`config.mk`:
```
export PLATFORM = asap7
export DESIGN_NAME = fpu_issue_ctrl
export DESIGN_NICKNAME = d
export VERILOG_FILES = /design/src/rtl/fpu_pkg.sv /design/src/rtl/fpu_res_fifo.sv /design/src/rtl/fpu_issue_ctrl.sv
export SDC_FILE = /design/constraint.sdc
export NUM_CORES = 1
export LEC_CHECK = 0
export BUFFER_PORTS_ARGS = -buffer_cell BUFx2_ASAP7_75t_R
export CORE_MARGIN = 1
export CORE_UTILIZATION = 45
export CORNER = WC
export CTS_BUF_LIST = BUFx8_ASAP7_75t_R
export CTS_CLUSTER_SIZE = 20
export DETAILED_ROUTE_END_ITERATION = 16
export GPL_TIMING_DRIVEN = 0
export PLACE_DENSITY = 0.65
export SYNTH_ARGS = -nofsm -noshare
export SYNTH_HDL_FRONTEND = slang
export SYNTH_SLANG_ARGS = --single-unit
```
`constraint.sdc`:
```
# times in ps, capacitances in fF
create_clock -name clk -period 1820 [get_ports clk]
set_input_delay 364 -clock clk [delete_from_list [all_inputs] [get_ports clk]]
set_output_delay 364 -clock clk [all_outputs]
set_load 2 [all_outputs]
```
`src/rtl/fpu_pkg.sv`:
```
// Shared types and constants for the fpu issue/retire control slice.
package fpu_pkg;

  typedef enum logic [2:0] {FPU_ADD = 3'd0, FPU_SUB = 3'd1, FPU_MUL = 3'd2, FPU_DIV = 3'd3} fpu_op_e;
  typedef enum logic [1:0] {RM_NE = 2'd0, RM_Z = 2'd1, RM_PINF = 2'd2, RM_NINF = 2'd3} rmode_e;

  // Bit order matches the core's flag bus: {inf,snan,qnan,ine,overflow,zero,div_by_zero}
  typedef struct packed {
    logic inf;
    logic snan;
    logic qnan;
    logic ine;
    logic overflow;
    logic zero;
    logic div_by_zero;
  } fpu_flags_t;

  localparam logic [31:0] FPU_QNAN = 32'h7FC0_0000;

  function automatic logic op_legal(input logic [2:0] op);
    return !op[2];
  endfunction

endpackage

```
`src/rtl/fpu_res_fifo.sv`:
```
// Circular result buffer; pointers carry an extra wrap bit so full/empty fall out of the difference.
module fpu_res_fifo #(
  parameter int DEPTH = 8,
  parameter int W     = 8,
  localparam int AW   = $clog2(DEPTH)
) (
  input  logic          clk,
  input  logic          rst,
  input  logic          push,
  input  logic [W-1:0]  wdata,
  input  logic          pop,
  output logic [W-1:0]  rdata,
  output logic          full,
  output logic          empty,
  output logic [AW:0]   count
);

  logic [AW:0]  wptr_q, wptr_d, rptr_q, rptr_d;
  logic [W-1:0] mem_q [DEPTH];
  logic         do_push, do_pop;

  assign count   = wptr_q - rptr_q;
  assign empty   = (count == '0);
  assign full    = (count == (AW+1)'(DEPTH));
  assign do_pop  = pop && !empty;
  assign do_push = push && (!full || do_pop);

  always_comb begin
    wptr_d = wptr_q + (AW+1)'(do_push);
    rptr_d = rptr_q + (AW+1)'(do_pop);
  end

  always_ff @(posedge clk or posedge rst) begin
    if (rst) begin
      wptr_q <= '0;
      rptr_q <= '0;
    end else begin
      wptr_q <= wptr_d;
      rptr_q <= rptr_d;
    end
  end

  always_ff @(posedge clk) begin
    if (do_push) mem_q[wptr_q[AW-1:0]] <= wdata;
  end

  // Head reads zero when empty so downstream never sees stale contents.
  assign rdata = empty ? '0 : mem_q[rptr_q[AW-1:0]];

endmodule

```
`src/rtl/fpu_issue_ctrl.sv`:
```
// Issue/retire wrapper around a fixed-latency fpu core: registers ops in, tracks them
// through a valid/tag pipe, and banks results in a credit-protected FIFO.
module fpu_issue_ctrl
  import fpu_pkg::*;
#(
  parameter int LATENCY   = 4,
  parameter int RES_DEPTH = 8,
  parameter int TAG_W     = 4
) (
  input  logic              clk,
  input  logic              rst,
  input  logic              req_valid,
  output logic              req_ready,
  input  logic [2:0]        req_op,
  input  logic [1:0]        req_rmode,
  input  logic [31:0]       req_opa,
  input  logic [31:0]       req_opb,
  input  logic [TAG_W-1:0]  req_tag,
  output logic [31:0]       fpu_opa,
  output logic [31:0]       fpu_opb,
  output logic [2:0]        fpu_op,
  output logic [1:0]        fpu_rmode,
  input  logic [31:0]       fpu_out,
  input  logic [6:0]        fpu_flags,
  output logic              res_valid,
  input  logic              res_ready,
  output logic [31:0]       res_data,
  output logic [6:0]        res_flags,
  output logic [TAG_W-1:0]  res_tag,
  output logic              res_illegal
);

  localparam int CW = $clog2(RES_DEPTH) + 1;

  typedef struct packed {
    logic [31:0]      data;
    fpu_flags_t       flags;
    logic [TAG_W-1:0] tag;
    logic             illegal;
  } res_t;

  logic [31:0] fpu_opa_q, fpu_opa_d, fpu_opb_q, fpu_opb_d;
  logic [2:0]  fpu_op_q, fpu_op_d;
  logic [1:0]  fpu_rmode_q, fpu_rmode_d;

  logic [LATENCY-1:0]            vld_pipe_q, vld_pipe_d;
  logic [LATENCY-1:0]            ill_pipe_q, ill_pipe_d;
  logic [LATENCY-1:0][TAG_W-1:0] tag_pipe_q, tag_pipe_d;
  logic [CW-1:0]                 inflight_q, inflight_d;

  logic          issue, capture;
  logic [CW:0]   credits_used;
  logic          fifo_full, fifo_empty;
  logic [CW-1:0] fifo_count;
  res_t          wr_entry, head;
  fpu_flags_t    qnan_flags;

  assign issue   = req_valid && req_ready;
  assign capture = vld_pipe_q[LATENCY-1];

  // Credits count everything not yet popped, so a result always has a slot when it lands.
  assign credits_used = {1'b0, inflight_q} + {1'b0, fifo_count};
  assign req_ready    = !rst && !fifo_full && (credits_used < (CW+1)'(RES_DEPTH));

  always_comb begin
    fpu_opa_d   = fpu_opa_q;
    fpu_opb_d   = fpu_opb_q;
    fpu_op_d    = fpu_op_q;
    fpu_rmode_d = fpu_rmode_q;
    if (issue) begin
      fpu_opa_d   = req_opa;
      fpu_opb_d   = req_opb;
      fpu_op_d    = op_legal(req_op) ? req_op : FPU_ADD;
      fpu_rmode_d = req_rmode;
    end
    vld_pipe_d = {vld_pipe_q[LATENCY-2:0], issue};
    ill_pipe_d = {ill_pipe_q[LATENCY-2:0], !op_legal(req_op)};
    tag_pipe_d = {tag_pipe_q[LATENCY-2:0], req_tag};
    inflight_d = inflight_q;
    case ({issue, capture})
      2'b10:   inflight_d = inflight_q + 1'b1;
      2'b01:   inflight_d = inflight_q - 1'b1;
      default: inflight_d = inflight_q;
    endcase
  end

  always_ff @(posedge clk or posedge rst) begin
    if (rst) begin
      fpu_opa_q   <= '0;
      fpu_opb_q   <= '0;
      fpu_op_q    <= '0;
      fpu_rmode_q <= '0;
      vld_pipe_q  <= '0;
      ill_pipe_q  <= '0;
      tag_pipe_q  <= '0;
      inflight_q  <= '0;
    end else begin
      fpu_opa_q   <= fpu_opa_d;
      fpu_opb_q   <= fpu_opb_d;
      fpu_op_q    <= fpu_op_d;
      fpu_rmode_q <= fpu_rmode_d;
      vld_pipe_q  <= vld_pipe_d;
      ill_pipe_q  <= ill_pipe_d;
      tag_pipe_q  <= tag_pipe_d;
      inflight_q  <= inflight_d;
    end
  end

  assign fpu_opa   = fpu_opa_q;
  assign fpu_opb   = fpu_opb_q;
  assign fpu_op    = fpu_op_q;
  assign fpu_rmode = fpu_rmode_q;

  always_comb begin
    qnan_flags      = '0;
    qnan_flags.qnan = 1'b1;
    wr_entry.tag     = tag_pipe_q[LATENCY-1];
    wr_entry.illegal = ill_pipe_q[LATENCY-1];
    if (ill_pipe_q[LATENCY-1]) begin
      wr_entry.data  = FPU_QNAN;
      wr_entry.flags = qnan_flags;
    end else begin
      wr_entry.data  = fpu_out;
      wr_entry.flags = fpu_flags;
    end
  end

  fpu_res_fifo #(.DEPTH(RES_DEPTH), .W($bits(res_t))) u_fifo (
    .clk   (clk),
    .rst   (rst),
    .push  (capture),
    .wdata (wr_entry),
    .pop   (res_ready),
    .rdata (head),
    .full  (fifo_full),
    .empty (fifo_empty),
    .count (fifo_count)
  );

  assign res_valid   = !fifo_empty;
  assign res_data    = head.data;
  assign res_flags   = head.flags;
  assign res_tag     = head.tag;
  assign res_illegal = head.illegal;

endmodule

```
; Yosys cells after proc, flatten, opt, wreduce, memory -nomap -nowiden
; Memories as Yosys holds them, arrays and structs flattened.
; Index checks and enable logic that the tools add are counted.
[totals]
elab_cells = 41
ram_bits = 352
romBits = 0
n_memories = 1
out_inout_bits = 115
latchBits = 0
register_bits = 105
[memory_table]
columns = name, words, word_bits, read_ports, rd_ports_with_merged_regs, write_ports, line
row1 = u_fifo.mem_q, 8, 44, 1, 0, 1, fpu_res_fifo.sv:19  ; logic [W-1:0] mem_q [DEPTH];
[classes]
addsub = 6
reduce_logical = 11
shift = 0
n_eq_ne = 3
muxes = 6
bitwise_logic = 0
multipliers = 0
magnitude_cmp = 1
div = 0
[op_table]
columns = cell, count
row1 = 44-bit two-way mux, 1
row2 = 39-bit two-way mux, 1
row3 = 4-bit by 1-bit adder with 4-bit output, 2
row4 = 4-bit case mux with 2 select lines, 1
row5 = 4-bit by 4-bit adder with 5-bit output, 1
row6 = 1-bit logical AND, 5
row7 = "5-bit by 4-bit < comparator with 1-bit output, second input constant", 1
row8 = "4-bit by 1-bit adder with 4-bit output, second input constant", 1
row9 = "4-bit equality test, second input constant", 1
row10 = 4-bit zero test, 1
row11 = "4-bit by 1-bit subtractor with 4-bit output, second input constant", 1
row12 = 4-bit subtractor, 1
row13 = 1-bit zero test, 3
row14 = "2-bit by 1-bit equality test with 1-bit output, second input constant", 1
row15 = "2-bit equality test, second input constant", 1
row16 = 1-bit two-way mux, 2
row17 = 2-bit two-way mux, 1
row18 = 2-bit nonzero test, 1
row19 = 1-bit logical OR, 1

; Longest topological paths before layout
; Gate-level depths: netlist (run 1).
[depth]
depth_word = 8
mapped_depth = 19
ltp_nobuf = 14

; Cells and area by module
; Synthesis (run 1) repeated with hierarchy kept, for this count alone.
[unflattened]
cells_unflattened = 2410
area_unflattened_um2 = 317.334
[modules_own_cells]
columns = mod, cells_each, area_per_inst_um2, n_inst, seq_area_each_um2
row1 = fpu_res_fifo, 1954, 251.505, 1, 105.676
row2 = fpu_issue_ctrl, 456, 65.829, 1, 36.392

; Worst setup path before layout (run 1)
; No wires, ideal clock.
[synth_timing]
path_type = input to output
start = input rst
end = output req_ready
t_required_ps = 1456.0
path_stages = 3
slack_ps = 388.3
arrival_ps = 1067.7
cell_sequence = INVx1 -> AND4x1 -> AND2x2
[synth_between]
elab_chain_len = 3
[synth_rtl]
columns = element, line
row1 = "start, declared", fpu_issue_ctrl.sv:11  ; input logic rst,
row2 = 1-bit zero test (no source line), n/a
row3 = 1-bit logical AND (2 in a row), fpu_issue_ctrl.sv:63  ; assign req_ready = !rst && !fifo_full && (credits_used < (CW+1)'(RES_DEPTH));
row4 = "end, declared", fpu_issue_ctrl.sv:13  ; output logic req_ready,
; No other way between the ends.

; Worst setup path in the final report (run 1)
[layout_timing]
start = register u_fifo.rptr_q[1]
end = output res_flags[0]
[layout_between]
elab_chain_len = 3
elab_cells_between_ends = 4
classes_between = add/sub (1) / mux (1) / reduce/logical (1) / memory (1)
[layout_rtl]
columns = element, line
row1 = "start, declared", fpu_res_fifo.sv:18  ; logic [AW:0] wptr_q, wptr_d, rptr_q, rptr_d;
row2 = "start signal, assigned", fpu_res_fifo.sv:39  ; rptr_q <= rptr_d;
row3 = 4-bit subtractor, fpu_res_fifo.sv:22  ; assign count = wptr_q - rptr_q;
row4 = 4-bit zero test, fpu_res_fifo.sv:23  ; assign empty = (count == '0);
row5 = 44-bit two-way mux (*), fpu_res_fifo.sv:48  ; assign rdata = empty ? '0 : mem_q[rptr_q[AW-1:0]];
row6 = "end, declared", fpu_issue_ctrl.sv:28  ; output logic [6:0] res_flags,
; Every way passes the cells marked *; elsewhere a longest branch is shown, timed or not.

==> impl_metrics.yaml, run 1 <==
synthesis:
  synth-seq-area-share_pct: 45.08
  ys_ff_latch: 456
  synth_warnings: 1
  ys_types: 40
  synth.cell_area_um2: 315.1
  netlist_instances: 2379
  avgSynthCellArea_um2: 0.1325
  async_flop_share_pct: 22.81
  synthFlopType: "DFFHQNx1"
cts:
  cts_sinks: 456
  cts_setup_buffers: 0
  clk_latency_ps: 129
  numCtsBuffers: 57
  clk_path_buf_depth: 3
  clk_pin_slew_ps: 22
  cts_tree: "built"
  cts-hold-fix-buffers: 0
  ctsResizeCount: 0
  htreeDepth: 2
  cts_root_buf: "BUFx8"
global_routing:
  grt_overflow: 0
  grt_pass1_wl_um: 11380
  grt.total_usage_pct: 11.18
  grt_pass1_vias: 20388
  grt_max_degree: 41
worst_setup_path:
  crit_top_cell: "BUFx2"
  end_kind: "output port"
  cp.depth: 12
  cp_data_required_time_ps: 1456
  crit_slowest_cell: "FAx1"
  reg2reg_from: "u_fifo.rptr_q[1]$_DFF_PP0_"
  r2r_slack_ps: 664
  arrival_ps: 1061
  worstSetupStartpointType: "flip-flop"
  cp_max_fo: 10
  worstSetupPathType: "reg2out"
  reg2reg_depth: 17
  path_buf_inv: 7
  r2r-end: "inflight_q[2]$_DFFE_PP0P_"
  cp_cell_sequence: "BUFx3, INVx1, BUFx2, BUFx3, FAx1, FAx1, AND3x1, NAND2x1, BUFx2, BUFx2, AND3x1, BUFx2"
  cp_top_family: "buffers and inverters"
  cpPeakStageDelay_ps: 166
placed_design:
  place_congestion: 0.5764
  io_buffers: 229
  hpwl_um: 5487
floorplan:
  core-area_um2: 691.6
  start_util_pct: 45.57
  rows: 97
  die_area_um2: 810.1
  die_w_um: 28.46
  die_h_um: 28.46
  ios: 231
timing:
  fin_crit_sh_pct: 78.28
  hold_viol_final: 0
  slew_violations: 0
  tightest_slew_ps: 194.6
  tns_ps: 0
  post-route-min-period_ps: 1425
  fmax_mhz: 701.9
  rsz0062_at_grt: "no"
  setup_viol: 0
  maxSlewHeadroom_pct: 39.18
  skew_ps: 9.750
min_path:
  hold_path.class: "reg2reg"
  hold_depth: 1
  hold_end: "tag_pipe_d[13]$_DFF_PP0_"
  worstHoldStart: "tag_pipe_d[9]$_DFF_PP0_"
drt:
  drc: 0
  ant_nets: 0
  dr.pass1.iters: 4
  via_per_inst: 7.193
  drt_iter0_drc: 408
  drt_wl_total_um: 7601
  wire_per_inst_um: 2.483
  num_vias: 22019
pwr:
  cellPowerDensity_mw_per_mm2: 3844
  peakVddDrop_mv: 1.450
  p_leak_nw: 4136
  fin_total_pwr_mw: 1.379
layout:
  fin_nets: 2892
  area_growth_pct: 13.84
  antenna_cells: 0
  layout-drive-gt1-share_pct: 41.20
job:
  maxCapViolations: 0
status:
  outcome: "complete, no violations"
## worst max path at each step
stage | to | start | slack [ps]
after global placement | req_ready | rst | 172
after CTS | res_flags[0] | u_fifo.rptr_q[1]$_DFF_PP0_ | 403
after detailed placement | res_flags[0] | u_fifo.rptr_q[1]$_DFF_PP0_ | 546
after floorplan | req_ready | rst | 388
after global routing | res_flags[1] | u_fifo.rptr_q[1]$_DFF_PP0_ | 345
final | res_flags[0] | u_fifo.rptr_q[1]$_DFF_PP0_ | 395
## kinds of logic (layout without fill, tap and decap cells)
family                     count (synthesis)  after routing  synth area share, %
and+or+nand+nor                          747            747                21.02
DFF                                      456            456                45.08
AOI/OAI and AO/OA                        683            683                22.64
xor gates and xnor gates                  12             12               0.6338
adders and majority gates                  4              4               0.2359
buffers and inverters                    475            811                10.36
other                                      2            105              0.02776
## final cells by class
type | instances | area (um^2)
Fill cell | 3598 | 332.8
Sequential cell | 456 | 142.1
Multi-Input combinational cell | 1446 | 140.3
Buffer | 190 | 20.15
Timing Repair Buffer | 232 | 17.66
Clock buffer | 74 | 12.95
Inverter | 285 | 12.54
Tap cell | 243 | 7.086
Tie cell | 105 | 4.593
Clock inverter | 30 | 1.385
## flip-flops by register name, indices dropped and copies added, names as in the netlist
name,count
u_fifo.mem_q,352
fpu_opb,32
inflight_q,4
fpu_opa,32
ill_pipe_q,4
fpu_op,2
u_fifo.rptr_q,4
u_fifo.wptr_q,4
fpu_rmode,2
tag_pipe_q,4
vld_pipe_q,4
tag_pipe_d,12
## placed cells by master (no fill, tap or decap), drive strengths merged, types with 3 or more instances in the layout
cell type / instances
NAND2: 535
BUF: 496
OA21: 419
DFFHQN: 352
INV: 315
OA211: 177
DFFASRHQN: 104
TIEHI: 104
OR3: 95
AO21: 79
AND3: 46
AND2: 34
OR2: 13
AND4: 11
XNOR2: 10
OR4: 4
OAI21: 4
NOR2: 3
FA: 3
## where the power goes
group | switching, mW | internal (mW)
logic | 0.321 | 0.374
clock network | 0.0829 | 0.109
registers | 0.0671 | 0.420
## layer usage
metal	wire length [um]	global-route usage (%)	vias up
M7	0	0	-
M6	0	0	0
M5	162	1.896	0
M4	796	3.685	170
M3	3673	22.88	1187
M2	2969	26.10	12239
M1	-	-	8423
## per-stage QoR
stage | std cells | hold slack, ps | utilization [%] | setup slack, ps | area (um^2)
after floorplan | 2482 | 67.23 | - | 388.3 | 319.7
after global placement | 2954 | 68.50 | 49.66 | 172.4 | 343.4
after CTS | 3061 | 63.98 | 51.88 | 402.9 | 358.8
after detailed placement | 2957 | 67.64 | 49.81 | 545.9 | 344.4
after global routing | 3061 | 66.01 | 51.88 | 345.3 | 358.8
final | 3061 | 63.01 | 51.88 | 395.3 | 358.8
## synthesized netlist by cell type (2+ instances only)
library cell	instances	area, um^2
OR2x2	13	1.137
AOI22x1	2	0.2916
DFFHQNx1	352	102.6
AO21x1	79	6.911
AND2x2	34	2.974
BUFx6f	12	1.750
OR3x2	2	0.2041
OA211x2	177	20.65
XNOR2x1	4	0.6998
XNOR2x2	6	0.9623
OAI21x1	4	0.4666
NOR2x1	3	0.2624
BUFx2	110	8.019
BUFx12f	25	6.561
BUFx4f	2	0.2333
INVx1	283	12.38
OA21x2	419	42.76
OR4x1	4	0.4082
OR5x1	2	0.2333
DFFASRHQNx1	104	39.42
BUFx3	41	3.587
FAx1	3	0.6124
AND3x1	46	4.024
INVx2	2	0.1166
AND4x1	9	0.9185
OR3x1	93	8.136
NAND2x1	534	46.71
AND4x2	2	0.2333
Note: power is estimated with default switching activity, not from simulation.
==> inputs of run 2 (changes only) <==
--- a/config.mk
+++ b/config.mk
@@ -13,7 +13,7 @@
 export CTS_CLUSTER_SIZE = 20
 export DETAILED_ROUTE_END_ITERATION = 16
 export GPL_TIMING_DRIVEN = 0
-export PLACE_DENSITY = 0.65
+export PLACE_DENSITY = 0.68
 export SYNTH_ARGS = -nofsm -noshare
 export SYNTH_HDL_FRONTEND = slang
 export SYNTH_SLANG_ARGS = --single-unit
==> constraint.sdc (replaced) <==
# times in ps, capacitances in fF
create_clock -name clk -period 1210 [get_ports clk]
set_input_delay 242 -clock clk [delete_from_list [all_inputs] [get_ports clk]]
set_output_delay 242 -clock clk [all_outputs]
set_load 2 [all_outputs]
==> run 2 against run 1 <==
  * First-iteration DRC count up 6.4%
  * Largest power group unchanged
  * Register-to-register slack worse by 500 ps
  * Sequential cell count unchanged
  * Routed wire length down 0.99%
==> impl_metrics.yaml, run 2 (synthesized netlist as in run 1, its figures left out) <==
status:
  outcome: "complete, no violations"
placed_design:
  hpwl_um: 5451
  pre_cts_ws_ps: 67.40
  dp.cells: 2956
  place_congestion: 0.5889
  io_buffers: 229
timing:
  fin_crit_sh_pct: 96.01
  fmax_mhz: 860.8
  skew_ps: 10.58
  tns_ps: 0
  layout_setup_ws_ps: 48.34
  slew_violations: 0
  tightest_slew_ps: 159.5
  post-route-min-period_ps: 1162
  rsz0062_at_grt: "no"
  setup_viol: 0
  whs_ps: 63.88
  maxSlewHeadroom_pct: 50.15
  hold_viol_final: 0
job:
  maxCapViolations: 0
cts:
  clk_pin_slew_ps: 22
  cts_tree: "built"
  cts_sinks: 456
  clk_path_buf_depth: 3
  clk_latency_ps: 130
  cts_root_buf: "BUFx8"
  numCtsBuffers: 57
  htreeDepth: 2
worst_setup_path:
  cp_max_fo: 10
  cp_data_required_time_ps: 968
  worstSetupStartpointType: "flip-flop"
  cp_top_family: "buffers and inverters"
  arrival_ps: 920
  reg2reg_depth: 19
  crit_slowest_cell: "DFFASRHQNx1"
  cpPeakStageDelay_ps: 99
  cp.depth: 13
  worstSetupPathType: "reg2out"
  end_kind: "output port"
  cp_cell_sequence: "BUFx3, INVx3, BUFx2, BUFx3, FAx1, FAx1, XNOR2x1, XOR2x1, NAND2x1, BUFx2, BUFx3, AND3x1, BUFx2"
  path_buf_inv: 7
drt:
  dr.pass1.iters: 4
  via_per_inst: 7.263
  wire_per_inst_um: 2.457
  num_vias: 22248
  drt_wl_total_um: 7526
  drt_iter0_drc: 434
  ant_nets: 0
  drc: 0
global_routing:
  grt_pass1_vias: 20236
  grt_pass1_wl_um: 11190
  grt_max_degree: 46
  grt_overflow: 0
  grt.total_usage_pct: 11.00
floorplan:
  ios: 231
  die_h_um: 28.46
  rows: 97
  die_w_um: 28.46
  start_util_pct: 45.57
  core-area_um2: 691.6
  die_area_um2: 810.1
layout:
  fin_nets: 2892
  final_cells: 3063
  layout_common_cells: "534 x NAND2x1, 419 x OA21x2, 352 x DFFHQNx1"
  layout-drive-gt1-share_pct: 41.06
  area_growth_pct: 13.60
  final_common_cell: "NAND2x1"
  antenna_cells: 0
  largest_reg_flops: 352
pwr:
  peakVddDrop_mv: 1.640
  cellPowerDensity_mw_per_mm2: 5768
  p_leak_nw: 4119
  fin_total_pwr_mw: 2.065
min_path:
  hold_path.class: "reg2reg"
  hold_depth: 1
run 2: per-stage QoR:
step                util, %  instance area (um^2)
finish                51.77                 358.0
global route          51.77                 358.0
CTS                   51.77                 358.0
detailed placement    49.78                 344.2
global placement      49.66                 343.4
floorplan                 -                 319.7
run 2: final timing paths:
kind,from,end,slack (ps)
worst max-delay path,u_fifo.rptr_q[1]$_DFF_PP0_,res_tag[3],48
worst min-delay path,tag_pipe_d[6]$_DFF_PP0_,tag_pipe_d[10]$_DFF_PP0_,64
worst max register to register,u_fifo.rptr_q[1]$_DFF_PP0_,inflight_q[2]$_DFFE_PP0P_,161
worst min register to register,tag_pipe_d[6]$_DFF_PP0_,tag_pipe_d[10]$_DFF_PP0_,64
max in group asynchronous,rst,tag_pipe_d[5]$_DFF_PP0_,962
min in group asynchronous,rst,inflight_q[2]$_DFFE_PP0P_,134
run 2: final cells by class:
type,instances,area (um^2)
plain buffers,189,20.14
clock buffers,67,11.72
clock inverters,39,1.866
fillers,3470,333.6
inverters,285,12.58
multi-input cells,1446,140.3
flip-flops and latches,456,142.1
well taps,243,7.086
tie cells,105,4.593
repair buffers,233,17.61
run 2: layer usage:
layer / global-route usage (%) / routed length (um) / vias to the layer above / part of all wire [%]
M5: 1.851 / 175 / 0 / 2.3
M1: - / - / 8423 / -
M3: 22.47 / 3613 / 1302 / 48
M2: 25.17 / 2856 / 12342 / 38
M4: 4.206 / 880 / 181 / 12
M6: 0 / 0 / 0 / 0
M7: 0 / 0 / - / 0
run 2: worst register-to-register path: stages, from the launching register on:
cell and delay [ps]:
DFFASRHQNx1 99, BUFx3 58, INVx3 45, BUFx2 58
BUFx3 50, FAx1 61, FAx1 87, BUFx3 42
BUFx2 32, OR2x2 31, AND5x2 78, NAND2x2 40
BUFx2 59, AND2x2 42, FAx1 51, INVx1 35
OR3x1 47, AO32x1 45, OA211x2 58, BUFx6f 27
run 2: where the power goes:
group          switching (mW)  internal (mW)
Sequential              0.102          0.632
Clock                   0.126          0.151
Combinational           0.485          0.566
Total                   0.713           1.35
run 2: timing repair:
action                                  in CTS  in global routing
endpoints found under the hold margin        0                  0
endpoints found under the setup margin      43                 39
setup buffers                                2                  0
pin swaps                                    1                  0
hold buffers                                 0                  0
gates resized for setup                      1                  5
==> inputs of run 3 (changes only) <==
--- a/config.mk
+++ b/config.mk
@@ -6,6 +6,7 @@
 export NUM_CORES = 1
 export LEC_CHECK = 0
 export BUFFER_PORTS_ARGS = -buffer_cell BUFx2_ASAP7_75t_R
+export CORE_ASPECT_RATIO = 0.6
 export CORE_MARGIN = 1
 export CORE_UTILIZATION = 45
 export CORNER = WC
==> run 3 against run 2 <==
  * Critical path depth unchanged
  * Non-clock buffer count unchanged
  * Via count increased by 3.2%
  * Cell count decreased by 2.0%
  * Global-route usage increased by 0.36 points
  * Sequential cell count unchanged
  * Design area decreased by 0.42%
  * Critical endpoint is now req_ready
  * Utilization decreased by 0.18 points
  * Clock power increased by 3%
  * Clock-buffer cell count increased by 4
  * Die area increased by 0.43%
  * Routed wire length increased by 4.1%
==> impl_metrics.yaml, run 3 (synthesized netlist as in run 1, its figures left out) <==
timing:
  tns_ps: 0
  maxSlewHeadroom_pct: 38.56
  tightest_slew_ps: 196.6
  setup_viol: 0
  rsz0062_at_grt: "no"
  hold_viol_final: 0
  slew_violations: 0
  skew_ps: 9.988
  fmax_mhz: 854.5
  post-route-min-period_ps: 1170
  fin_crit_sh_pct: 96.72
worst_setup_path:
  worstSetupPathType: "reg2out"
  reg2reg_from: "u_fifo.rptr_q[1]$_DFF_PP0_"
  crit_start: "u_fifo.rptr_q[1]$_DFF_PP0_"
  reg2reg_depth: 19
  cp_max_fo: 10
  cp_data_required_time_ps: 968
  r2r_slack_ps: 135
  cp_cell_sequence: "BUFx3, INVx2, BUFx2, BUFx3, FAx1, FAx1, BUFx3, AND2x2, OR3x2, BUFx3, BUFx4f, AND2x2, BUFx2"
  r2r-end: "inflight_q[2]$_DFFE_PP0P_"
  path_buf_inv: 8
  cpPeakStageDelay_ps: 103
  crit_slowest_cell: "DFFASRHQNx1"
  cp.depth: 13
  arrival_ps: 928
  setup.worst_path.end: "req_ready"
  worstSetupStartpointType: "flip-flop"
  cp_top_family: "buffers and inverters"
  end_kind: "output port"
  crit_top_cell: "BUFx3"
placed_design:
  place_congestion: 0.5858
  io_buffers: 229
  hpwl_um: 5630
job:
  maxCapViolations: 0
drt:
  drt_wl_total_um: 7833
  num_vias: 22963
  drt_iter0_drc: 458
  drc: 0
  ant_nets: 0
  via_per_inst: 7.652
  dr.pass1.iters: 4
  wire_per_inst_um: 2.610
floorplan:
  die_area_um2: 813.6
  core-area_um2: 691.1
  ios: 231
  start_util_pct: 45.60
  die_h_um: 22.50
  die_w_um: 36.16
  rows: 75
global_routing:
  grt.total_usage_pct: 11.36
  grt_overflow: 0
  m4_usage_pct: 2.950
  grt_pass1_vias: 20726
  grt_use_m2_pct: 30.10
  busiest_layer: "M2"
  grt_pass1_wl_um: 11610
  grtUsagem3_pct: 20.23
  grt_max_degree: 40
layout:
  fin_nets: 2888
  antenna_cells: 0
  layout_common_cells: "534 x NAND2x1, 419 x OA21x2, 352 x DFFHQNx1"
  largest_reg_flops: 352
  area_growth_pct: 13.13
  fill_cells: 3569
  multi_input_area_um2: 140.3
  layout-drive-gt1-share_pct: 41.38
  ff_latch_area_um2: 142.1
  final_common_cell: "NAND2x1"
cts:
  numCtsBuffers: 53
  clk_pin_slew_ps: 23
  cts_tree: "built"
  cts_root_buf: "BUFx8"
  clk_latency_ps: 131
  htreeDepth: 2
  clk_path_buf_depth: 3
  cts_sinks: 456
min_path:
  hold_depth: 1
  hold_path.class: "reg2reg"
pwr:
  fin_total_pwr_mw: 2.080
  p_leak_nw: 4126
  peakVddDrop_mv: 1.402
  cellPowerDensity_mw_per_mm2: 5835
status:
  outcome: "complete, no violations"
## run 3: cell count changes in the layout (fill, tap and decap cells not counted), sizes merged
cell	delta
INV	-11
BUF	+4
## run 3: area by class of cell
| cell class | instances | area share (%) |
|---|---|---|
| timing repair buffer | 233 | 4.907 |
| inverter | 285 | 3.525 |
| clock inverter | 28 | 0.3967 |
| tap | 188 | 1.538 |
| sequential | 456 | 39.85 |
| multi-input combinational | 1446 | 39.37 |
| clock buffer | 71 | 3.484 |
| tie | 105 | 1.288 |
| buffer | 189 | 5.648 |
## run 3: per-stage QoR
stage / hold slack (ps) / area, um^2 / setup WS [ps] / instances / utilization (%)
6_report: 63.18 / 356.5 / 39.72 / 3001 / 51.59
5_1_grt: 63.75 / 356.5 / 9.322 / 3001 / 51.59
4_1_cts: 62.56 / 356.5 / 1.401 / 3002 / 51.59
3_5_place_dp: 67.95 / 342.5 / 86.11 / 2901 / 49.56
3_3_place_gp: 68.61 / 341.8 / 57.77 / 2899 / 49.46
2_1_floorplan: 67.23 / 319.7 / 207.9 / 2482 / -
## run 3: worst min path at each step
stage | start | endpoint | slack, ps
CTS | ill_pipe_q[1]$_DFF_PP0_ | ill_pipe_q[2]$_DFF_PP0_ | 63
detailed placement | ill_pipe_q[1]$_DFF_PP0_ | ill_pipe_q[2]$_DFF_PP0_ | 68
finish | ill_pipe_q[1]$_DFF_PP0_ | ill_pipe_q[2]$_DFF_PP0_ | 63
floorplan | ill_pipe_q[0]$_DFF_PP0_ | ill_pipe_q[1]$_DFF_PP0_ | 67
global placement | tag_pipe_d[7]$_DFF_PP0_ | tag_pipe_d[11]$_DFF_PP0_ | 69
global route | ill_pipe_q[1]$_DFF_PP0_ | ill_pipe_q[2]$_DFF_PP0_ | 64
## run 3: per-layer routing
metal  up-vias  share of wire [%]  routed length, um
M7           -              0.013                  1
M6           2               0.22                 17
M5          12                3.4                265
M4         294                 11                855
M3        1551                 43               3336
M2       12692                 43               3357
M1        8412                  -                  -
## run 3: power breakdown
group	switching, mW	total [mW]	internal (mW)	leakage, nW
clock	0.126	0.285	0.158	249
combinational	0.493	1.06	0.566	2580
sequential	0.102	0.734	0.631	1290
## run 3: worst register-to-register path, delay by kind of cell (launching register included)
family	cells	stage delay (ps)
buffers and inverters	9	427
and+or+nand+nor	5	239
adders and majority gates	3	206
AOI/OAI and AO/OA	2	103
DFF	1	96
## run 3: repair_timing
action                                  4_1_cts  5_1_grt
hold endpoints to repair                      0        0
pin swaps                                     1        0
setup buffers                                 2        0
endpoints found under the setup margin       41       39
hold buffers                                  0        0
gates resized for setup                       1        4
